The PDK used here is ASAP7 with modified .lib files: the timing, capacitance and power values were changed, while the .lef, .gds and wire RC files are unchanged. All results below are for the modified .lib, and differ from what the original PDK gives.

<file path="src/rtl/tile_ser_pkg.sv">
// tile_ser_pkg: shared word width default, bank state type and physical-row helper
package tile_ser_pkg;
  localparam int DEFAULT_DW = 16;
  typedef enum logic {BANK_EMPTY, BANK_FULL} bank_state_e;
  function automatic int phys_row(input int row_cnt, input logic rev, input int poy);
    return rev ? poy - 1 - row_cnt : row_cnt;
  endfunction
endpackage

</file>
<file path="src/rtl/tile_ser_bank.sv">
// tile_ser_bank: one ping-pong slot; ports: wr_en/wr_tile/wr_rev capture, clr frees, row_cnt selects rd_row/rd_idx, full flag; TILE_SER_RELU_EN clamps negatives on capture
module tile_ser_bank import tile_ser_pkg::*; #(
  parameter int POX = 3,
  parameter int POY = 3,
  parameter int DW = DEFAULT_DW,
  parameter int IW = (POY > 1) ? $clog2(POY) : 1
) (
  input  logic                          clk,
  input  logic                          rst,
  input  logic                          wr_en,
  input  logic                          clr,
  input  logic [POY-1:0][POX-1:0][DW-1:0] wr_tile,
  input  logic                          wr_rev,
  input  logic [IW-1:0]                 row_cnt,
  output logic                          full,
  output logic [POX-1:0][DW-1:0]        rd_row,
  output logic [IW-1:0]                 rd_idx
);
  bank_state_e state, state_nx;
  logic rev;
  logic [POY-1:0][POX-1:0][DW-1:0] tile, wr_data;
  always_ff @(posedge clk or posedge rst)
    if (rst) state <= BANK_EMPTY;
    else state <= state_nx;
  always_comb begin
    state_nx = wr_en ? BANK_FULL : clr ? BANK_EMPTY : state;
    full = state == BANK_FULL;
    rd_idx = IW'(phys_row(int'(row_cnt), rev, POY));
    rd_row = tile[rd_idx];
  end
`ifdef TILE_SER_RELU_EN
  always_comb begin
    wr_data = wr_tile;
    for (int y = 0; y < POY; y++)
      for (int x = 0; x < POX; x++)
        wr_data[y][x] = wr_tile[y][x][DW-1] ? '0 : wr_tile[y][x];
  end
`else
  assign wr_data = wr_tile;
`endif
  always_ff @(posedge clk)
    if (wr_en) begin
      tile <= wr_data;
      rev <= wr_rev;
    end
endmodule

</file>
<file path="src/rtl/tile_row_serializer.sv">
// tile_row_serializer: accepts POYxPOX tiles (in_*) into a two-bank ping-pong buffer and emits them row by row (out_*), forward or reverse; optional TILE_SER_RELU_EN
module tile_row_serializer import tile_ser_pkg::*; #(
  parameter int POX = 3,
  parameter int POY = 3,
  parameter int DW = DEFAULT_DW
) (
  input  logic                              clk,
  input  logic                              rst,
  input  logic [POY-1:0][POX-1:0][DW-1:0]   in_tile,
  input  logic                              in_rev,
  input  logic                              in_valid,
  output logic                              in_ready,
  output logic [POX-1:0][DW-1:0]            out_row,
  output logic [((POY > 1) ? $clog2(POY) : 1)-1:0] out_row_idx,
  output logic                              out_last,
  output logic                              out_valid,
  input  logic                              out_ready
);
  localparam int IW = (POY > 1) ? $clog2(POY) : 1;
  logic wr_ptr, rd_ptr, alive, in_hs, out_hs, last_row;
  logic [IW-1:0] row_cnt;
  logic [1:0] full, wr_en, clr;
  logic [1:0][POX-1:0][DW-1:0] rows;
  logic [1:0][IW-1:0] idxs;
  for (genvar i = 0; i < 2; i++) begin : g_bank
    tile_ser_bank #(.POX(POX), .POY(POY), .DW(DW), .IW(IW)) u_bank (
      .clk(clk),
      .rst(rst),
      .wr_en(wr_en[i]),
      .clr(clr[i]),
      .wr_tile(in_tile),
      .wr_rev(in_rev),
      .row_cnt(row_cnt),
      .full(full[i]),
      .rd_row(rows[i]),
      .rd_idx(idxs[i])
    );
  end
  // alive keeps in_ready low while rst is held and for the edge that releases it
  always_comb begin
    in_ready = alive & ~full[wr_ptr];
    out_valid = full[rd_ptr];
    last_row = row_cnt == IW'(POY - 1);
    out_last = out_valid & last_row;
    out_row = out_valid ? rows[rd_ptr] : '0;
    out_row_idx = out_valid ? idxs[rd_ptr] : '0;
    in_hs = in_valid & in_ready;
    out_hs = out_valid & out_ready;
    wr_en = {in_hs & wr_ptr, in_hs & ~wr_ptr};
    clr = {out_hs & last_row & rd_ptr, out_hs & last_row & ~rd_ptr};
  end
  always_ff @(posedge clk or posedge rst)
    if (rst) begin
      alive <= 1'b0;
      wr_ptr <= 1'b0;
      rd_ptr <= 1'b0;
      row_cnt <= '0;
    end else begin
      alive <= 1'b1;
      if (in_hs) wr_ptr <= ~wr_ptr;
      if (out_hs) begin
        row_cnt <= last_row ? '0 : row_cnt + IW'(1);
        if (last_row) rd_ptr <= ~rd_ptr;
      end
    end
endmodule

</file>
<file path="config.mk">
export PLATFORM = asap7
export DESIGN_NAME = tile_row_serializer
export DESIGN_NICKNAME = d
export VERILOG_FILES = /design/src/rtl/tile_ser_pkg.sv /design/src/rtl/tile_ser_bank.sv /design/src/rtl/tile_row_serializer.sv
export SDC_FILE = /design/constraint.sdc
export NUM_CORES = 1
export LEC_CHECK = 0
export BC_NLDM_LIB_FILES = /design/modified/asap7sc7p5t_AO_RVT_FF_nldm_211120.lib /design/modified/asap7sc7p5t_INVBUF_RVT_FF_nldm_220122.lib /design/modified/asap7sc7p5t_OA_RVT_FF_nldm_211120.lib /design/modified/asap7sc7p5t_SIMPLE_RVT_FF_nldm_211120.lib /design/modified/asap7sc7p5t_SEQ_RVT_FF_nldm_220123.lib
export BUFFER_PORTS_ARGS = -buffer_cell BUFx2_ASAP7_75t_R
export CAP_MARGIN = 10
export CORE_MARGIN = 2
export CORE_UTILIZATION = 58
export CORNER = BC
export CTS_CLUSTER_SIZE = 25
export DETAILED_ROUTE_END_ITERATION = 16
export PLACE_DENSITY = 0.81
export SLEW_MARGIN = 20
export SYNTH_ARGS = -nofsm -noshare
export SYNTH_HDL_FRONTEND = slang
export SYNTH_SLANG_ARGS = --single-unit
</file>
<file path="constraint.sdc">
# times in ps, capacitances in fF
create_clock -name clk -period 190 [get_ports clk]
set_clock_uncertainty 5 [all_clocks]
set_input_delay 9.5 -clock clk [delete_from_list [all_inputs] [get_ports clk]]
set_output_delay 9.5 -clock clk [all_outputs]
set_load 0.5 [all_outputs]
</file>
<file path="asap7_excerpts/config.mk">
# Some lines of asap7/config.mk
# The design's config.mk overrides what is set with ?=.
export DONT_USE_CELLS          = *x1p*_ASAP7* *xp*_ASAP7*
export DONT_USE_CELLS          += SDF* ICG*
export IO_PLACER_H             ?= M4
export IO_PLACER_V             ?= M5
export MIN_ROUTING_LAYER       ?= M2
export MIN_CLK_ROUTING_LAYER   ?= M4
export MAX_ROUTING_LAYER       ?= M7
</file>
<file path="asap7_excerpts/tech.lef">
# Some lines of asap7/lef/asap7_tech_1x_201209.lef
LAYER M1
  TYPE ROUTING ;
  DIRECTION VERTICAL ;
  PITCH 0.036 ;
  WIDTH 0.018 ;
END M1
LAYER M2
  TYPE ROUTING ;
  DIRECTION HORIZONTAL ;
  WIDTH 0.018 ;
  PITCH 0.045 0.036 ;
END M2
LAYER M3
  TYPE ROUTING ;
  DIRECTION VERTICAL ;
  PITCH 0.036 ;
  WIDTH 0.018 ;
END M3
LAYER M4
  TYPE ROUTING ;
  DIRECTION HORIZONTAL ;
  PITCH 0.048 ;
  WIDTH 0.024 ;
END M4
LAYER M5
  TYPE ROUTING ;
  DIRECTION VERTICAL ;
  PITCH 0.048 ;
  WIDTH 0.024 ;
END M5
LAYER M6
  TYPE ROUTING ;
  DIRECTION HORIZONTAL ;
  PITCH 0.064 ;
  WIDTH 0.032 ;
END M6
LAYER M7
  TYPE ROUTING ;
  DIRECTION VERTICAL ;
  PITCH 0.064 ;
  WIDTH 0.032 ;
  TYPE ROUTING ;
  DIRECTION VERTICAL ;
END M7
# Some lines of asap7/lef/asap7sc7p5t_28_R_1x_220121a.lef
SITE asap7sc7p5t
  CLASS CORE ;
  SIZE 0.054 BY 0.270 ;
END asap7sc7p5t
</file>
<file path="asap7_excerpts/setRC.tcl">
# Some lines of asap7/setRC.tcl
# Resistance in kohm and capacitance in fF, per um of wire. Final timing uses extracted values instead.
set_layer_rc -layer M2 -resistance 4.62311E-02 -capacitance 1.84542E-01
set_layer_rc -layer M3 -resistance 3.63251E-02 -capacitance 1.53955E-01
set_layer_rc -layer M4 -resistance 2.03083E-02 -capacitance 1.89434E-01
set_layer_rc -layer M5 -resistance 1.93005E-02 -capacitance 1.71593E-01
set_layer_rc -layer M6 -resistance 1.18619E-02 -capacitance 1.76146E-01
set_layer_rc -layer M7 -resistance 1.25311E-02 -capacitance 1.47030E-01
set_wire_rc -signal -resistance 3.23151E-02 -capacitance 1.73323E-01
set_wire_rc -clock -resistance 5.13971E-02 -capacitance 1.44549E-01
</file>
<file path="asap7_excerpts/modified/cells.lib">
/* modified .lib (not the original values) */
/* An excerpt, not the whole library; the values are the modified ones that the flow read. Cells:
   for some kinds of gate, the type with the most total area after synthesis of the first run. Some
   cells of the worst setup path after layout of the first run are included. Delay tables are given
   for some arcs of that path, cut to the rows and columns near its slews and loads. Where several
   tables fit an arc's edges, the slowest sets its delay; tables that set no delay on this path are
   left out. The other tables are samples, cut to their first index points. All files have the units
   and conditions of the first. Other cells, attributes and tables are omitted. */
/* /design/modified/asap7sc7p5t_AO_RVT_FF_nldm_211120.lib (modified) */
library (asap7sc7p5t_AO_RVT_FF_nldm_211120) {
  delay_model : table_lookup;
  capacitive_load_unit (1,ff);
  leakage_power_unit : "1pW";
  time_unit : "1ps";
  voltage_unit : "1V";
  input_threshold_pct_fall : 50;
  input_threshold_pct_rise : 50;
  nom_voltage : 0.77;
  output_threshold_pct_fall : 50;
  output_threshold_pct_rise : 50;
  slew_lower_threshold_pct_fall : 10;
  slew_lower_threshold_pct_rise : 10;
  slew_upper_threshold_pct_fall : 90;
  slew_upper_threshold_pct_rise : 90;
  lu_table_template (delay_template_7x7_x1) {
    variable_1 : input_net_transition;
    variable_2 : total_output_net_capacitance;
  }
  power_lut_template (power_template_7x7_x1) {
    variable_1 : input_transition_time;
    variable_2 : total_output_net_capacitance;
  }
  cell (AO21x1_ASAP7_75t_R) {
    area : 0.08748;
    leakage_power () {
      value : 118.102;
    }
    pin (Y) {
      direction : output;
      function : "(A1 * A2) + (B)";
      max_capacitance : 46.08;
      internal_power () {
        related_pin : "B";
        when : "(!A1 * !A2)";
        rise_power (power_template_7x7_x1) {
          index_1 ("5, 10, 20");
          index_2 ("0.72, 1.44");
          values ( \
            "0.0834572, 0.0873834", \
            "0.0794499, 0.0826807", \
            "0.0771036, 0.0800322" \
          );
        }
      }
    }
    pin (A1) {
      direction : input;
      capacitance : 0.558007;
    }
    pin (A2) {
      direction : input;
      capacitance : 0.570756;
    }
    pin (B) {
      direction : input;
      capacitance : 0.571017;
    }
  }
  cell (AOI221x1_ASAP7_75t_R) {
    area : 0.20412;
    pin (Y) {
      direction : output;
      function : "(!A1 * !B1 * !C) + (!A1 * !B2 * !C) + (!A2 * !B1 * !C) + (!A2 * !B2 * !C)";
      max_capacitance : 46.08;
      timing () {
        related_pin : "A2";
        timing_sense : negative_unate;
        timing_type : combinational;
        when : "(A1 * B1 * !B2 * !C)";
        cell_rise (delay_template_7x7_x1) {
          index_1 ("5, 10");
          index_2 ("0.72, 1.44");
          values ( \
            "11.8909, 14.9807", \
            "13.1263, 16.2284" \
          );
        }
      }
    }
    pin (A1) {
      direction : input;
      capacitance : 0.878097;
    }
    pin (A2) {
      direction : input;
      capacitance : 0.836738;
    }
    pin (B1) {
      direction : input;
      capacitance : 0.880252;
    }
    pin (B2) {
      direction : input;
      capacitance : 0.843478;
    }
    pin (C) {
      direction : input;
      capacitance : 0.858007;
    }
  }
}
/* /design/modified/asap7sc7p5t_INVBUF_RVT_FF_nldm_220122.lib (modified) */
library (asap7sc7p5t_INVBUF_RVT_FF_nldm_211120) {
  lu_table_template (delay_template_7x7_x1) {
    variable_1 : input_net_transition;
    variable_2 : total_output_net_capacitance;
  }
  cell (BUFx2_ASAP7_75t_R) {
    area : 0.0729;
    leakage_power () {
      value : 104.374;
    }
    pin (Y) {
      direction : output;
      function : "A";
      max_capacitance : 92.16;
      timing () {
        related_pin : "A";
        timing_sense : positive_unate;
        timing_type : combinational;
        cell_rise (delay_template_7x7_x1) {
          index_1 ("20, 40");
          index_2 ("1.44, 2.88, 5.76");
          values ( \
            "11.9754, 13.5801, 16.4454", \
            "14.5724, 16.2288, 19.1035" \
          );
        }
      }
    }
    pin (A) {
      direction : input;
      capacitance : 0.473174;
    }
  }
  cell (INVx1_ASAP7_75t_R) {
    area : 0.04374;
    leakage_power () {
      value : 75.9957;
    }
    pin (Y) {
      direction : output;
      function : "!A";
      max_capacitance : 46.08;
      timing () {
        related_pin : "A";
        timing_sense : negative_unate;
        timing_type : combinational;
        cell_rise (delay_template_7x7_x1) {
          index_1 ("5, 10");
          index_2 ("0.72, 1.44");
          values ( \
            "6.33211, 8.73981", \
            "8.13408, 10.7901" \
          );
        }
      }
    }
    pin (A) {
      direction : input;
      capacitance : 0.717902;
    }
  }
}
/* /design/modified/asap7sc7p5t_OA_RVT_FF_nldm_211120.lib (modified) */
library (asap7sc7p5t_OA_RVT_FF_nldm_211120) {
  lu_table_template (delay_template_7x7_x1) {
    variable_1 : input_net_transition;
    variable_2 : total_output_net_capacitance;
  }
  cell (OA211x2_ASAP7_75t_R) {
    area : 0.11664;
    pin (Y) {
      direction : output;
      function : "(A1 * B * C) + (A2 * B * C)";
      max_capacitance : 92.16;
      timing () {
        related_pin : "B";
        timing_sense : positive_unate;
        timing_type : combinational;
        when : "(A1 * A2 * C)";
        cell_fall (delay_template_7x7_x1) {
          index_1 ("5, 10");
          index_2 ("1.44, 2.88");
          values ( \
            "17.3882, 19.3459", \
            "18.4651, 20.4205" \
          );
        }
      }
    }
    pin (A1) {
      direction : input;
      capacitance : 0.622341;
    }
    pin (A2) {
      direction : input;
      capacitance : 0.655982;
    }
    pin (B) {
      direction : input;
      capacitance : 0.50257;
    }
    pin (C) {
      direction : input;
      capacitance : 0.51435;
    }
  }
  cell (OA22x2_ASAP7_75t_R) {
    area : 0.1458;
    leakage_power () {
      value : 235.274;
    }
    pin (Y) {
      direction : output;
      function : "(A1 * B1) + (A1 * B2) + (A2 * B1) + (A2 * B2)";
      max_capacitance : 92.16;
    }
    pin (A1) {
      direction : input;
      capacitance : 0.702436;
    }
    pin (A2) {
      direction : input;
      capacitance : 0.74703;
    }
    pin (B1) {
      direction : input;
      capacitance : 0.647683;
    }
    pin (B2) {
      direction : input;
      capacitance : 0.710937;
    }
  }
}
/* /design/modified/asap7sc7p5t_SIMPLE_RVT_FF_nldm_211120.lib (modified) */
library (asap7sc7p5t_SIMPLE_RVT_FF_nldm_250407) {
  lu_table_template (delay_template_7x7) {
    variable_1 : input_net_transition;
    variable_2 : total_output_net_capacitance;
  }
  power_lut_template (power_template_7x7) {
    variable_1 : input_transition_time;
    variable_2 : total_output_net_capacitance;
  }
  cell (AND2x2_ASAP7_75t_R) {
    area : 0.08748;
    cell_leakage_power : 159.932;
    leakage_power () {
      value : 159.932;
    }
    pin (Y) {
      direction : output;
      function : "(A * B)";
      max_capacitance : 92.16;
      timing () {
        related_pin : "A";
        timing_sense : positive_unate;
        timing_type : combinational;
        cell_rise (delay_template_7x7) {
          index_1 ("5, 10, 20");
          index_2 ("1.44, 2.88, 5.76");
          values ( \
            "16.2724, 19.0587, 23.8651", \
            "17.3585, 20.1422, 24.9423", \
            "19.2969, 22.0953, 26.9096" \
          );
        }
      }
    }
    pin (A) {
      direction : input;
      capacitance : 0.548561;
    }
    pin (B) {
      direction : input;
      capacitance : 0.559701;
    }
  }
  cell (NAND2x1_ASAP7_75t_R) {
    area : 0.08748;
    cell_leakage_power : 178.906;
    leakage_power () {
      value : 178.906;
    }
    pin (Y) {
      direction : output;
      function : "(!A) + (!B)";
      max_capacitance : 46.08;
      timing () {
        related_pin : "A";
        timing_sense : negative_unate;
        timing_type : combinational;
        cell_rise (delay_template_7x7) {
          index_1 ("5, 10, 20");
          index_2 ("0.72, 1.44");
          values ( \
            "6.66925, 8.39119", \
            "8.07882, 9.81105", \
            "10.5731, 12.6342" \
          );
        }
      }
    }
    pin (A) {
      direction : input;
      capacitance : 1.23004;
    }
    pin (B) {
      direction : input;
      capacitance : 1.23183;
    }
  }
  cell (NOR2x1_ASAP7_75t_R) {
    area : 0.08748;
    cell_leakage_power : 54.13;
    leakage_power () {
      value : 54.13;
    }
    pin (Y) {
      direction : output;
      function : "(!A * !B)";
      max_capacitance : 46.08;
      timing () {
        related_pin : "A";
        timing_sense : negative_unate;
        timing_type : combinational;
        cell_rise (delay_template_7x7) {
          index_1 ("5, 10");
          index_2 ("0.72, 1.44");
          values ( \
            "5.76612, 7.3715", \
            "6.80184, 8.45846" \
          );
        }
      }
      internal_power () {
        related_pin : "B";
        rise_power (power_template_7x7) {
          index_1 ("5, 10");
          index_2 ("0.72, 1.44");
          values ( \
            "0.536155, 0.548545", \
            "0.522379, 0.532654" \
          );
        }
      }
    }
    pin (A) {
      direction : input;
      capacitance : 1.15481;
    }
    pin (B) {
      direction : input;
      capacitance : 1.17044;
    }
  }
  cell (OR3x1_ASAP7_75t_R) {
    area : 0.08748;
    cell_leakage_power : 110.666;
    leakage_power () {
      value : 110.666;
    }
    pin (Y) {
      direction : output;
      function : "(A) + (B) + (C)";
      max_capacitance : 46.08;
      timing () {
        related_pin : "C";
        timing_sense : positive_unate;
        timing_type : combinational;
        cell_fall (delay_template_7x7) {
          index_1 ("5, 10");
          index_2 ("0.72, 1.44");
          values ( \
            "13.8237, 15.6206", \
            "14.4427, 16.239" \
          );
        }
      }
    }
    pin (A) {
      direction : input;
      capacitance : 0.712528;
    }
    pin (B) {
      direction : input;
      capacitance : 0.668374;
    }
    pin (C) {
      direction : input;
      capacitance : 0.704432;
    }
  }
  cell (TIEHIx1_ASAP7_75t_R) {
    area : 0.04374;
    cell_leakage_power : 1.70375;
    leakage_power () {
      value : 1.70375;
    }
    pin (H) {
      direction : output;
      function : "1";
    }
  }
  cell (XNOR2x1_ASAP7_75t_R) {
    area : 0.17496;
    cell_leakage_power : 284.609;
    leakage_power () {
      value : 284.609;
    }
    pin (Y) {
      direction : output;
      function : "(A * B) + (!A * !B)";
      max_capacitance : 46.08;
    }
    pin (A) {
      direction : input;
      capacitance : 1.44585;
    }
    pin (B) {
      direction : input;
      capacitance : 1.46135;
    }
  }
  cell (XNOR2x2_ASAP7_75t_R) {
    area : 0.16038;
    pin (Y) {
      direction : output;
      function : "(A * B) + (!A * !B)";
      max_capacitance : 92.16;
      timing () {
        related_pin : "B";
        timing_sense : negative_unate;
        timing_type : combinational;
        when : "!A";
        cell_fall (delay_template_7x7) {
          index_1 ("20, 40, 80");
          index_2 ("2.88, 5.76");
          values ( \
            "32.6822, 37.283", \
            "35.5108, 40.0721", \
            "39.4854, 44.0658" \
          );
        }
      }
    }
    pin (A) {
      direction : input;
      capacitance : 0.930726;
    }
    pin (B) {
      direction : input;
      capacitance : 0.872332;
    }
  }
}
/* /design/modified/asap7sc7p5t_SEQ_RVT_FF_nldm_220123.lib (modified) */
library (asap7sc7p5t_SEQ_RVT_FF_nldm_220123) {
  lu_table_template (delay_template_7x7) {
    variable_1 : input_net_transition;
    variable_2 : total_output_net_capacitance;
  }
  power_lut_template (passive_power_template_7x1) {
    variable_1 : input_transition_time;
  }
  cell (DFFASRHQNx1_ASAP7_75t_R) {
    area : 0.37908;
    pin (QN) {
      direction : output;
      function : "IQN";
      max_capacitance : 46.08;
      timing () {
        related_pin : "CLK";
        timing_sense : non_unate;
        timing_type : rising_edge;
        cell_rise (delay_template_7x7) {
          index_1 ("5, 10, 20");
          index_2 ("1.44, 2.88");
          values ( \
            "48.9757, 56.0295", \
            "50.8212, 57.8784", \
            "54.0981, 61.1547" \
          );
        }
      }
    }
    pin (CLK) {
      direction : input;
      capacitance : 0.548436;
    }
    pin (D) {
      direction : input;
      capacitance : 0.679538;
    }
    pin (RESETN) {
      direction : input;
      capacitance : 0.875171;
    }
    pin (SETN) {
      direction : input;
      capacitance : 1.26926;
    }
    ff (IQN,IQNN) {
      clear : "!SETN";
      clocked_on : "CLK";
      next_state : "!D";
      preset : "!RESETN";
    }
  }
  cell (DFFHQNx1_ASAP7_75t_R) {
    area : 0.2916;
    leakage_power () {
      value : 298.382;
    }
    pin (QN) {
      direction : output;
      function : "IQN";
      max_capacitance : 46.08;
    }
    pin (CLK) {
      direction : input;
      capacitance : 0.568991;
      internal_power () {
        when : "(!D * !QN)";
        fall_power (passive_power_template_7x1) {
          index_1 ("5, 10");
          values ( \
            "0.598549, 0.593718" \
          );
        }
      }
    }
    pin (D) {
      direction : input;
      capacitance : 0.677272;
    }
    ff (IQN,IQNN) {
      clocked_on : "CLK";
      next_state : "!D";
    }
  }
}
</file>
# results with the modified .lib
Use of the excerpt's cells after synthesis of the first run
cells by type
  cell type                      number  area (um^2)
  DFFHQNx1                       290     84.564
  AO21x1                         292     25.544
  NOR2x1                         288     25.194
  AOI221x1                       47      9.594
  OA22x2                         47      6.853
  OA211x2                        50      5.832
  BUFx2                          79      5.759
  NAND2x1                        57      4.986
  OR3x1                          50      4.374
  DFFASRHQNx1                    7       2.654
  AND2x2                         7       0.612
  INVx1                          12      0.525
  XNOR2x1                        2       0.350
  XNOR2x2                        2       0.321
  TIEHIx1                        1       0.044
  types not in the excerpt (17)  171     19.858
  all cells                      1402    197.063

Slew, load and delay along the final worst setup path of the first run
Loads are pin plus wire capacitance. Wire resistance can move a delay away from a plain table lookup.

launch
  kind = reg-to-output
  clock arrival at the launching flip-flop = 47.8 ps

arc by arc
  cell type    pins       edges         wire delay to the input (ps)  input transition (ps)  fanout  output load (fF)  arc delay (ps)  arrival at the output (ps)
  DFFASRHQNx1  CLK -> QN  rise -> rise  0.0                           8.1                    2       1.56              50.7            98.5
  XNOR2x2      B -> Y     rise -> fall  0.1                           23.1                   5       5.25              36.5            135.1
  BUFx6f       A -> Y     fall -> fall  0.4                           20.5                   2       5.46              11.9            147.4
  BUFx12f      A -> Y     fall -> fall  1.6                           8.1                    5       6.88              9.3             158.2
  OR3x1        C -> Y     fall -> fall  0.9                           5.9                    1       0.95              14.5            173.6
  OA211x2      B -> Y     fall -> fall  0.1                           7.3                    1       1.30              17.7            191.4
  AOI221x1     A2 -> Y    fall -> rise  0.2                           7.4                    1       1.25              14.7            206.3
  BUFx2        A -> Y     rise -> rise  0.2                           30.9                   1       1.01              12.9            219.3

at the end point
  data arrival time = 219.5 ps
  data required time = 175.5 ps
  path slack = -44.0 ps

# results with the modified .lib
==> run_results.csv, run 1 <==
group,metric,value,unit
setup_path,worst_setup_path_end_kind,"output port",
die,die_area,503,um2
clocking,cts_sinks,297,
timing,period_share,1.23,
synthesis,synth_top_area_frac,0.429,
clocking,cts-root-buf,"BUFx4",
place,hpwl,3190,um
timing,worstMarginPinSlew,73.3,ps
place,dpl-instance-area,215,um2
pwr,p_sw_frac,0.407,
timing,relSlewSlack,0.771,
place,port_buffers,201,
global_routing,grt_max_degree,48,
final_layout,finalNonFillerCells,2608,
die,rows,67,
min_path,hold_path.class,"in -> reg",
pwr,intPower,8.95,mW
synthesis,yosysWarnings,1,
die,die_x,22.4,um
setup_path,path_max_fanout,5,
final_layout,finalInstanceArea,290,um2
synthesis,ys_ff_latch,297,
synthesis,yosys-top-cells-count,"AO21x1 (292), DFFHQNx1 (290), NOR2x1 (288)",
synthesis,synth-main-ff-cell,"DFFHQNx1",
outcome,status,"complete, but fails checks",
pwr,power.leakage,261,nW
pwr,p_sw,6.13,mW
setup_path,worst_setup_path_start_kind,"register",
setup_path,critPathKind,"reg -> out",
pwr,p_seq_frac,0.331,
final_layout,nets,2591,
global_routing,grt_pass1_vias,15209,
pwr,ir_drop,22200,uV
global_routing,grt.total_usage,0.126,
timing,setup_violations,59,
synthesis,synthArstFlopShare,0.0236,
setup_path,worstPathArrival,220,ps
routing,drtIter0Drc,461,
final_layout,drive_above_1_share,0.553,
final_layout,syn_to_final_growth,47.2,%
die,start_util,0.593,
pwr,p_comb_frac,0.504,
pwr,clock_power_share,0.164,
synthesis,synth_most_common_cell,"AO21x1",
routing,avgRoutedWirePerCell,2.69,um
timing,finalWorstSetupSlack,-44.0,ps
die,die_h,22.4,um
final_layout,n_antenna_cell,0,
outcome,violations,"hold timing, setup timing",
setup_path,crit_start,"row_cnt[1]",
global_routing,grt_remaining_overflow,0,
global_routing,grt_pass1_wl,8230,um
setup_path,r2r-start,"alive",
synthesis,synthCells,1402,
clocking,cts_max_level,2,
clocking,clock_latency,48,ps
synthesis,synthTopCellsByArea,"DFFHQNx1 (43%), AO21x1 (13%), NOR2x1 (13%), AOI221x1 (4.9%), OA22x2 (3.5%)",
clocking,clk_path_buf_depth,3,
timing,max_freq,4270,MHz
routing,vias,19584,
synthesis,synth_area_per_cell,0.141,um2
setup_path,cp.required,176,ps
pwr,p_per_area,52000,nW/um2
timing,rsz0062_at_grt,"true",
synthesis,yosysSeqAreaShare,0.443,
routing,avgViaCountPerCell,7.51,
clocking,cts_buffers,43,
min_path,min-delay-start,"in_tile[97]",
die,io_pins,202,
routing,route.detailed.drc,0,
die,core,332,um2
synthesis,synth_cell_types,32,
timing,hold_viol_final,22,
final_layout,finish.utilization,0.873,
place,place_inst,1705,
routing,wl,7020,um
timing,hold_slack,-14.8,ps
timing,finalCriticalPeriod,234,ps
routing,ant_nets,0,
synthesis,netlist_area,197,um2
place,globalplace.congestion,0.566,
clocking,cts_tree,"done",
clocking,clk_pin_slew_worst_paths,8,ps
timing,slew_violations,0,
synthesis,synth_largest_area_cell,"DFFHQNx1",
flow_run,maxCapViolCount,0,
routing,dr.pass1.iters,4,
[cell families (layout without fill, tap and decap cells)]
logic type,Yosys count,in the layout,share of synthesized area
AND/OR/NAND/NOR,414,414,0.184
other,1,8,0.000222
XOR/XNOR,4,4,0.00340
flip-flops,297,297,0.443
buffers and inverters,145,1210,0.0614
AO/OA/AOI/OAI,541,541,0.308
[area by class of cell]
class                      count  area, um2
multi-input combinational    959       98.2
timing repair buffer        1118       87.6
sequential                   297       87.2
fill                        1132       42.1
clock buffer                  75       11.9
tap                          134       3.91
inverter                      15      0.802
tie                            8      0.350
clock inverter                 2      0.160
[timing repair]
action	4_1_cts	5_1_grt
pin swaps	6	19
gates cloned	5	5
setup buffers	13	9
setup endpoints to repair	52	51
gates resized for setup	43	16
endpoints found under the hold margin	303	200
hold buffers	361	435
[cell usage in the layout, fill, tap and decap left out, types with 38 or more instances in the layout]
cell type,n
AO21x1,292
AOI221x1,47
BUFx2,994
BUFx3,69
BUFx6f,38
BUFx8,40
DFFHQNx1,290
NAND2x1,54
NOR2x1,288
OA211x2,50
OA21x2,51
OA22x2,47
OAI22x1,47
OR3x1,49
[worst max-delay path, cell delays in order, from the launching register on]
cell and delay (ps):
DFFASRHQNx1 51, XNOR2x2 37, BUFx6f 12, BUFx12f 9
OR3x1 14, OA211x2 18, AOI221x1 15, BUFx2 13
[layer usage]
layer  vias up  track usage  wire [um]
M1        7009            -          -
M5           6       0.0339        383
M3        1979        0.267       3700
M6           4     0.000846          3
M7           -      0.00122          7
M2       10214        0.270       1980
M4         372       0.0351        953
[final timing paths]
| kind | end | slack [ps] | cells after the start |
|---|---|---|---|
| setup / recovery | out_row[37] | -44 | 7 |
| hold / removal | g_bank[0].u_bank.tile[97] | -15 | 4 |
| setup reg to reg | g_bank[0].u_bank.tile[52] | -3 | 7 |
| hold reg to reg | g_bank[0].u_bank.tile[124] | 51 | 2 |
| max in group asynchronous | wr_ptr | 154 | 9 |
| min in group asynchronous | g_bank[0].u_bank.full | 10 | 9 |
[power by group through the flow]
| stage | clock network [mW] | registers [mW] | logic [mW] |
|---|---|---|---|
| 2_1_floorplan | 0 | 4.84 | 4.76 |
| 3_3_place_gp | 0 | 4.93 | 5.88 |
| 3_5_place_dp | 0 | 4.94 | 5.93 |
| 4_1_cts | 2.43 | 4.91 | 6.72 |
| 5_1_grt | 2.53 | 5.04 | 7.83 |
| 6_report | 2.48 | 5.00 | 7.61 |
[stage by stage]
stage | setup slack, ps | total power, mW | setup TNS, ps
finish | -44.0 | 15.1 | -1882
global route | -49.1 | 15.4 | -2210
CTS | -37.9 | 14.1 | -1747
detailed placement | 10.7 | 10.9 | 0
global placement | 13.6 | 10.8 | 0
floorplan | 11.6 | 9.60 | 0
[state kept, by name, summed over array words and instances, names as in the netlist]
| signal | flops |
|---|---|
| alive | 1 |
| g_bank.u_bank.full | 2 |
| g_bank.u_bank.rev | 2 |
| g_bank.u_bank.tile | 288 |
| rd_ptr | 1 |
| row_cnt | 2 |
| wr_ptr | 1 |
No activity file was read; power rests on OpenSTA's default activity.
==> run 2, diff against run 1 <==
--- a/config.mk
+++ b/config.mk
@@ -14,6 +14,7 @@
 export CTS_CLUSTER_SIZE = 25
 export DETAILED_ROUTE_END_ITERATION = 16
 export PLACE_DENSITY = 0.81
+export SETUP_SLACK_MARGIN = 40.0
 export SLEW_MARGIN = 20
 export SYNTH_ARGS = -nofsm -noshare
 export SYNTH_HDL_FRONTEND = slang
# results with the modified .lib
==> run 2 against run 1 <==
The flow finishes with violations (setup timing). Clock power about the same. Via count up 7.9%. Hold slack better by 18 ps. Fmax down 3.3%. Sequential share of layout area down 2.6 points. Count of clock-buffer cells in the layout down 3. Critical path type unchanged. Critical endpoint is now out_row[31].
==> run_results.csv, run 2 (same netlist as run 1, synthesis figures left out) <==
group,metric,value,unit
setup_path,cp.required,176,ps
final_layout,drive_above_1_share,0.628,
timing,fin_setup_tns,-2303,ps
routing,route.detailed.drc,0,
timing,slew_violations,0,
final_layout,largest_register_ffs,288,
timing,finalWorstSetupSlack,-52.1,ps
global_routing,grt_remaining_overflow,0,
final_layout,fill_cells,542,
routing,avgRoutedWirePerCell,3.18,um
pwr,p_comb_frac,0.512,
pwr,p_sw_frac,0.425,
pwr,clock_power_share,0.156,
setup_path,r2r-end,"g_bank[1].u_bank.tile[90]",
die,die_x,22.4,um
die,io_pins,202,
timing,max_freq,4130,MHz
global_routing,grt_pass1_wl,8250,um
pwr,p_per_area,50500,nW/um2
pwr,ir_drop,22900,uV
setup_path,r2r_slack,-6,ps
place,globalplace.congestion,0.550,
timing,hold_slack,3.41,ps
routing,vias,21130,
clocking,cts_max_level,2,
timing,rsz0062_at_grt,"true",
routing,ant_nets,0,
die,core,332,um2
place,port_buffers,201,
global_routing,grt_pass1_vias,15398,
final_layout,layout_common_cells,"BUFx2 (936), AO21x1 (292), DFFHQNx1 (289)",
routing,wl,8430,um
outcome,status,"complete, but fails checks",
routing,avgViaCountPerCell,7.96,
place,dp_worst_setup_slack,8.43,ps
final_layout,syn_to_final_growth,61.3,%
setup_path,crit_start,"row_cnt[1]",
timing,finalCriticalPeriod,242,ps
timing,setup_violations,85,
clocking,clock_latency,50,ps
setup_path,worst_setup_path_start_kind,"register",
min_path,hold_path.class,"in -> reg",
timing,hold_viol_final,0,
clocking,cts_tree,"done",
final_layout,n_antenna_cell,0,
die,die_area,503,um2
setup_path,ff2ff_path_depth,10,
clocking,clk_pin_slew_worst_paths,8,ps
pwr,p_sw,6.82,mW
flow_run,maxCapViolCount,0,
routing,drtIter0Drc,466,
die,start_util,0.593,
clocking,cts_buffers,42,
die,die_h,22.4,um
timing,relSlewSlack,0.763,
place,hpwl,3130,um
pwr,power,16.1,mW
outcome,violations,"setup timing",
timing,period_share,1.27,
setup_path,critPathKind,"reg -> out",
die,rows,67,
routing,dr.pass1.iters,4,
clocking,clk_path_buf_depth,3,
clocking,cts-root-buf,"BUFx4",
clocking,cts_sinks,297,
timing,worstMarginPinSlew,75.8,ps
pwr,p_seq_frac,0.332,
global_routing,grt_max_degree,48,
final_layout,nets,2637,
setup_path,worst_setup_path_end_kind,"output port",
setup_path,worstPathArrival,228,ps
setup_path,critPathCapture,"out_row[31]",
pwr,power.leakage,305,nW
final_layout,finalNonFillerCells,2653,
final_layout,final_common_cell,"BUFx2",
final_layout,regMostFlops,"g_bank.u_bank.tile",
global_routing,grt.total_usage,0.125,
place,place_inst,1691,
setup_path,r2r-start,"g_bank[1].u_bank.full",
setup_path,path_max_fanout,24,
pwr,intPower,9.24,mW
## run 2: cell types whose count changed in the layout (fill, tap and decap cells not counted), moves of 2 or more
| cell | previous run | this run |
|---|---|---|
| NAND2x2 | 3 | 5 |
| INVx4 | 2 | 0 |
| BUFx3 | 69 | 72 |
| BUFx12f | 9 | 71 |
| NOR2x1 | 288 | 122 |
| BUFx4f | 4 | 15 |
| NAND2x1 | 54 | 52 |
| BUFx2 | 994 | 936 |
| NOR2x2 | 0 | 166 |
| BUFx6f | 38 | 63 |
| BUFx5 | 21 | 19 |
## run 2: cell type report
type / count / area [um2] / area share
tie: 8 / 0.350 / 0.00110
timing repair buffer: 1165 / 106 / 0.332
multi-input combinational: 959 / 108 / 0.340
inverter: 15 / 0.889 / 0.00280
clock buffer: 72 / 11.7 / 0.0368
clock inverter: 3 / 0.175 / 0.000550
tap: 134 / 3.91 / 0.0123
sequential: 297 / 87.2 / 0.274
## run 2: what timing repair did
item	in CTS	in global routing
gates cloned	8	53
setup buffers	32	55
hold buffers	363	376
gates resized for setup	134	327
setup endpoints to repair	346	347
hold endpoints to repair	303	176
pin swaps	16	62
## run 2: metrics by stage
| step | util | instance area (um2) |
|---|---|---|
| finish | 0.957 | 318 |
| global route | 0.957 | 318 |
| CTS | 0.791 | 263 |
| detailed placement | 0.643 | 213 |
| global placement | 0.643 | 213 |
| floorplan | - | 200 |
## run 2: power by group through the flow
| stage | Combinational (mW) | Clock (mW) | Sequential, mW |
|---|---|---|---|
| finish | 8.23 | 2.50 | 5.32 |
| global route | 8.36 | 2.54 | 5.34 |
| CTS | 6.63 | 2.42 | 4.98 |
| detailed placement | 5.89 | 0 | 4.93 |
| global placement | 5.83 | 0 | 4.93 |
| floorplan | 4.95 | 0 | 4.84 |
## run 2: routing by layer
metal | track usage | part of all wire | wire (um)
M2 | 0.262 | 0.25 | 2140
M3 | 0.271 | 0.52 | 4410
M4 | 0.0368 | 0.15 | 1230
M5 | 0.0353 | 0.077 | 648
M6 | 0 | 0.00012 | 1
M7 | 0 | 0.00036 | 3
## run 2: worst min-delay path by stage
stage	startpoint	end	cells after the start
6_report	in_rev	g_bank[1].u_bank.rev	6
5_1_grt	in_rev	g_bank[1].u_bank.rev	6
4_1_cts	in_tile[87]	g_bank[0].u_bank.tile[87]	2
3_5_place_dp	rst	rd_ptr	2
3_3_place_gp	rst	rd_ptr	2
2_1_floorplan	rst	alive	1
## run 2: critical path, cell delays in order (launching register included)
cell	delay, ps
DFFASRHQNx1	54
XNOR2x2	33
BUFx6f	12
OR3x1	18
OA211x2	17
AOI221x1	14
BUFx2	14
==> run 3, diff against run 2 <==
--- a/config.mk
+++ b/config.mk
@@ -8,7 +8,7 @@
 export BC_NLDM_LIB_FILES = /design/modified/asap7sc7p5t_AO_RVT_FF_nldm_211120.lib /design/modified/asap7sc7p5t_INVBUF_RVT_FF_nldm_220122.lib /design/modified/asap7sc7p5t_OA_RVT_FF_nldm_211120.lib /design/modified/asap7sc7p5t_SIMPLE_RVT_FF_nldm_211120.lib /design/modified/asap7sc7p5t_SEQ_RVT_FF_nldm_220123.lib
 export BUFFER_PORTS_ARGS = -buffer_cell BUFx2_ASAP7_75t_R
 export CAP_MARGIN = 10
-export CORE_MARGIN = 2
+export CORE_MARGIN = 1
 export CORE_UTILIZATION = 58
 export CORNER = BC
 export CTS_CLUSTER_SIZE = 25
# results with the modified .lib
==> run 3 against run 2 <==
The run now fails in global routing (5_1_grt). Synthesized area unchanged. Synthesized cell count unchanged.
==> run_results.csv, run 3 <==
group,metric,value,unit
synthesis,synth_area_per_cell,0.141,um2
synthesis,ys_ff_latch,297,
synthesis,synthTopCellsByArea,"DFFHQNx1 (43%), AO21x1 (13%), NOR2x1 (13%), AOI221x1 (4.9%), OA22x2 (3.5%)",
timing,worstEpCategory,"output port",
synthesis,yosysSeqAreaShare,0.443,
clocking,clk_path_buf_depth,3,
synthesis,synth_largest_area_cell,"DFFHQNx1",
synthesis,netlist_area,197,um2
outcome,error,"[ERROR DPL-0033] detailed placement checks failed during check placement.",
place,port_buffers,201,
outcome,status,"did not finish",
place,place_inst,1693,
place,globalplace.congestion,0.553,
synthesis,synth_top_area_frac,0.429,
synthesis,synthCells,1402,
place,hpwl,2900,um
outcome,failing_step,"global routing (5_1_grt)",
synthesis,synthArstFlopShare,0.0236,
synthesis,synth_most_common_cell,"AO21x1",
clocking,cts-root-buf,"BUFx4",
timing,crit_endpoint,"out_row[41]",
clocking,cts_buffers,43,
clocking,cts_max_level,2,
synthesis,yosysWarnings,1,
synthesis,yosys-top-cells-count,"AO21x1 (292), DFFHQNx1 (290), NOR2x1 (288)",
global_routing,grt_max_degree,48,
die,rows,67,
place,dpl-instance-area,213,um2
synthesis,synth_cell_types,32,
die,die_x,20.4,um
die,io_pins,202,
synthesis,synth-main-ff-cell,"DFFHQNx1",
clocking,cts_sinks,297,
die,start_util,0.593,
die,die_h,20.4,um
run 3: cell counts after synthesis:
No cell type changed its count.
run 3: cells by family after synthesis:
| kind of cell | synth area share |
|---|---|
| DFF | 0.443 |
| buffers and inverters | 0.0614 |
| and+or+nand+nor | 0.184 |
| AOI/OAI and AO/OA | 0.308 |
| other | 0.000222 |
| xor gates and xnor gates | 0.00340 |
run 3: repair_timing:
item	4_1_cts
cloned	38
hold buffers	370
setup buffers	42
endpoints found under the hold margin	303
endpoints found under the setup margin	345
pin swaps	35
resized for setup	293
run 3: through the flow:
| stage | setup slack (ps) | hold WS (ps) |
|---|---|---|
| 4_1_cts | -40.4 | -33.0 |
| 3_5_place_dp | 6.16 | 9.84 |
| 3_3_place_gp | 9.04 | 10.4 |
| 2_1_floorplan | 17.4 | -2.51 |
==> run 4, diff against run 3 <==
--- a/config.mk
+++ b/config.mk
@@ -9,12 +9,10 @@
 export BUFFER_PORTS_ARGS = -buffer_cell BUFx2_ASAP7_75t_R
 export CAP_MARGIN = 10
 export CORE_MARGIN = 1
-export CORE_UTILIZATION = 58
+export CORE_UTILIZATION = 40
 export CORNER = BC
-export CTS_CLUSTER_SIZE = 25
 export DETAILED_ROUTE_END_ITERATION = 16
-export PLACE_DENSITY = 0.81
-export SETUP_SLACK_MARGIN = 40.0
+export PLACE_DENSITY_LB_ADDON = 0.15
 export SLEW_MARGIN = 20
 export SYNTH_ARGS = -nofsm -noshare
 export SYNTH_HDL_FRONTEND = slang
# results with the modified .lib
==> run 4 against run 3 <==
The flow now finishes, with violations (setup timing).
==> run_results.csv, run 4 (same netlist as run 1, synthesis figures left out) <==
group,metric,value,unit
outcome,status,"complete, but fails checks",
outcome,violations,"setup timing",
final_layout,finalInstanceArea,286,um2
flow_run,maxCapViolCount,0,
setup_path,worst_setup_path_start_kind,"register",
clocking,clock_latency,46,ps
timing,fin_setup_tns,-1670,ps
setup_path,crit_chain,"BUFx3 > BUFx3 > BUFx6f > BUFx3 > BUFx4f > OAI22x1 > NAND2x1 > AOI221x1 > BUFx2",
timing,period_share,1.20,
clocking,cts_tree,"done",
pwr,p_sw,5.71,mW
die,die_h,24.2,um
setup_path,crit_buf_inv,6,
pwr,p_seq_frac,0.340,
setup_path,cp_top_family,"buffers and inverters",
final_layout,largest_register_ffs,288,
timing,finalWorstSetupSlack,-38.3,ps
global_routing,grt_pass1_vias,14359,
final_layout,final_common_cell,"BUFx2",
timing,setup_violations,49,
final_layout,multi_input_area,98.3,um2
final_layout,regMostFlops,"g_bank.u_bank.tile",
clocking,cts_buffers,20,
pwr,clock_power_share,0.153,
pwr,p_comb_frac,0.508,
pwr,p_sw_frac,0.397,
timing,max_freq,4380,MHz
routing,route.detailed.drc,0,
global_routing,grt.total_usage,0.105,
final_layout,fill_cells,2425,
timing,rsz0062_at_grt,"true",
routing,vias,17280,
routing,drtIter0Drc,284,
final_layout,nets,2510,
setup_path,critPathKind,"reg -> out",
final_layout,layout_common_cells,"BUFx2 (923), AO21x1 (292), DFFHQNx1 (290)",
pwr,power.leakage,260,nW
pwr,power,14.4,mW
pwr,ir_drop,19000,uV
pwr,p_per_area,50300,nW/um2
clocking,cts-root-buf,"BUFx8",
die,die_x,24.2,um
pwr,intPower,8.67,mW
routing,dr_wl_m4,431,um
global_routing,grt_max_degree,48,
global_routing,grt_remaining_overflow,0,
routing,drt-m2-wl,2260,um
final_layout,n_antenna_cell,0,
final_layout,syn_to_final_growth,45.1,%
die,core,484,um2
setup_path,worstPathArrival,214,ps
timing,worstMarginPinSlew,61.4,ps
setup_path,worst_setup_path_end_kind,"output port",
die,die_area,585,um2
clocking,cts_max_level,1,
routing,avgRoutedWirePerCell,2.25,um
clocking,clk_path_buf_depth,3,
routing,route.top_layer_used,"M5",
final_layout,drive_above_1_share,0.536,
place,place_inst,1724,
routing,ant_nets,0,
die,io_pins,202,
timing,slew_violations,0,
setup_path,cp_common_cell,"BUFx3",
clocking,clk_pin_slew_worst_paths,12,ps
routing,dr.pass1.iters,4,
setup_path,path_max_fanout,14,
routing,wl,5700,um
timing,hold_viol_final,0,
min_path,hold_path.class,"in -> reg",
place,globalplace.congestion,0.541,
place,port_buffers,201,
place,hpwl,3300,um
timing,relSlewSlack,0.808,
die,start_util,0.407,
final_layout,finalNonFillerCells,2537,
setup_path,critPathMaxStageDelay,49,ps
place,dpl-instance-area,215,um2
global_routing,grt_pass1_wl,7780,um
setup_path,cp.required,176,ps
routing,avgViaCountPerCell,6.81,
clocking,cts_sinks,297,
die,rows,81,
timing,finalCriticalPeriod,228,ps
final_layout,register_area,87.2,um2
routing,wl_m3,2810,um
setup_path,crit_slowest_cell,"DFFASRHQNx1",
[run 4: timing repair]
action / 4_1_cts / 5_1_grt
pin swaps: 21 / 26
gates cloned: 5 / 7
hold buffers: 359 / 366
endpoints found under the setup margin: 51 / 56
setup buffers: 17 / 24
hold endpoints to repair: 303 / 178
resized for setup: 45 / 45
[run 4: worst reg2reg max path, stage by stage (launching register included)]
cell and delay, ps:
DFFASRHQNx1 51, INVx1 15, AND4x2 37, BUFx6f 13
BUFx6f 9, BUFx12f 10, NOR2x1 11, AO21x1 17
BUFx2 9
[run 4: final timing paths]
path / endpoint / start / slack (ps) / cells past startpoint
min in group asynchronous: rd_ptr / rst / 10 / 9
worst max-delay path: out_row[20] / row_cnt[0] / -38 / 9
worst min-delay path: g_bank[1].u_bank.tile[101] / in_tile[101] / 2 / 6
worst max register to register: g_bank[0].u_bank.tile[129] / alive / 6 / 8
worst min register to register: g_bank[0].u_bank.tile[134] / g_bank[0].u_bank.tile[134] / 51 / 2
max in group asynchronous: g_bank[1].u_bank.full / rst / 152 / 9
[run 4: power by group through the flow]
stage                     clock (mW)  combinational, mW  sequential [mW]
after CTS                       2.22               6.64             4.88
after detailed placement           0               5.98             4.93
after global routing            2.28               7.64             4.95
final                           2.20               7.30             4.88
after floorplan                    0               4.76             4.84
after global placement             0               5.97             4.93
[run 4: final cells by class]
class | count | share of cell area
clock inverter | 4 | 0.00117
tie | 8 | 0.00122
multi-input combinational | 959 | 0.344
sequential | 297 | 0.305
tap | 162 | 0.0165
clock buffer | 32 | 0.0316
timing repair buffer | 1060 | 0.298
inverter | 15 | 0.00296
[run 4: metrics by stage]
step / util / hold WS (ps) / setup WS, ps
6_report: 0.591 / 1.53 / -38.3
3_3_place_gp: 0.443 / 12.7 / 1.40
4_1_cts: 0.525 / -31.7 / -35.8
2_1_floorplan: - / -2.51 / 11.6
3_5_place_dp: 0.443 / 12.7 / -0.763
5_1_grt: 0.591 / 0.489 / -45.0
[run 4: routing by layer]
| layer | global-route usage | up-vias |
|---|---|---|
| M2 | 0.246 | 9457 |
| M5 | 0.0235 | 0 |
| M6 | 0 | 0 |
| M7 | 0 | - |
| M1 | - | 6829 |
| M3 | 0.216 | 840 |
| M4 | 0.0235 | 154 |
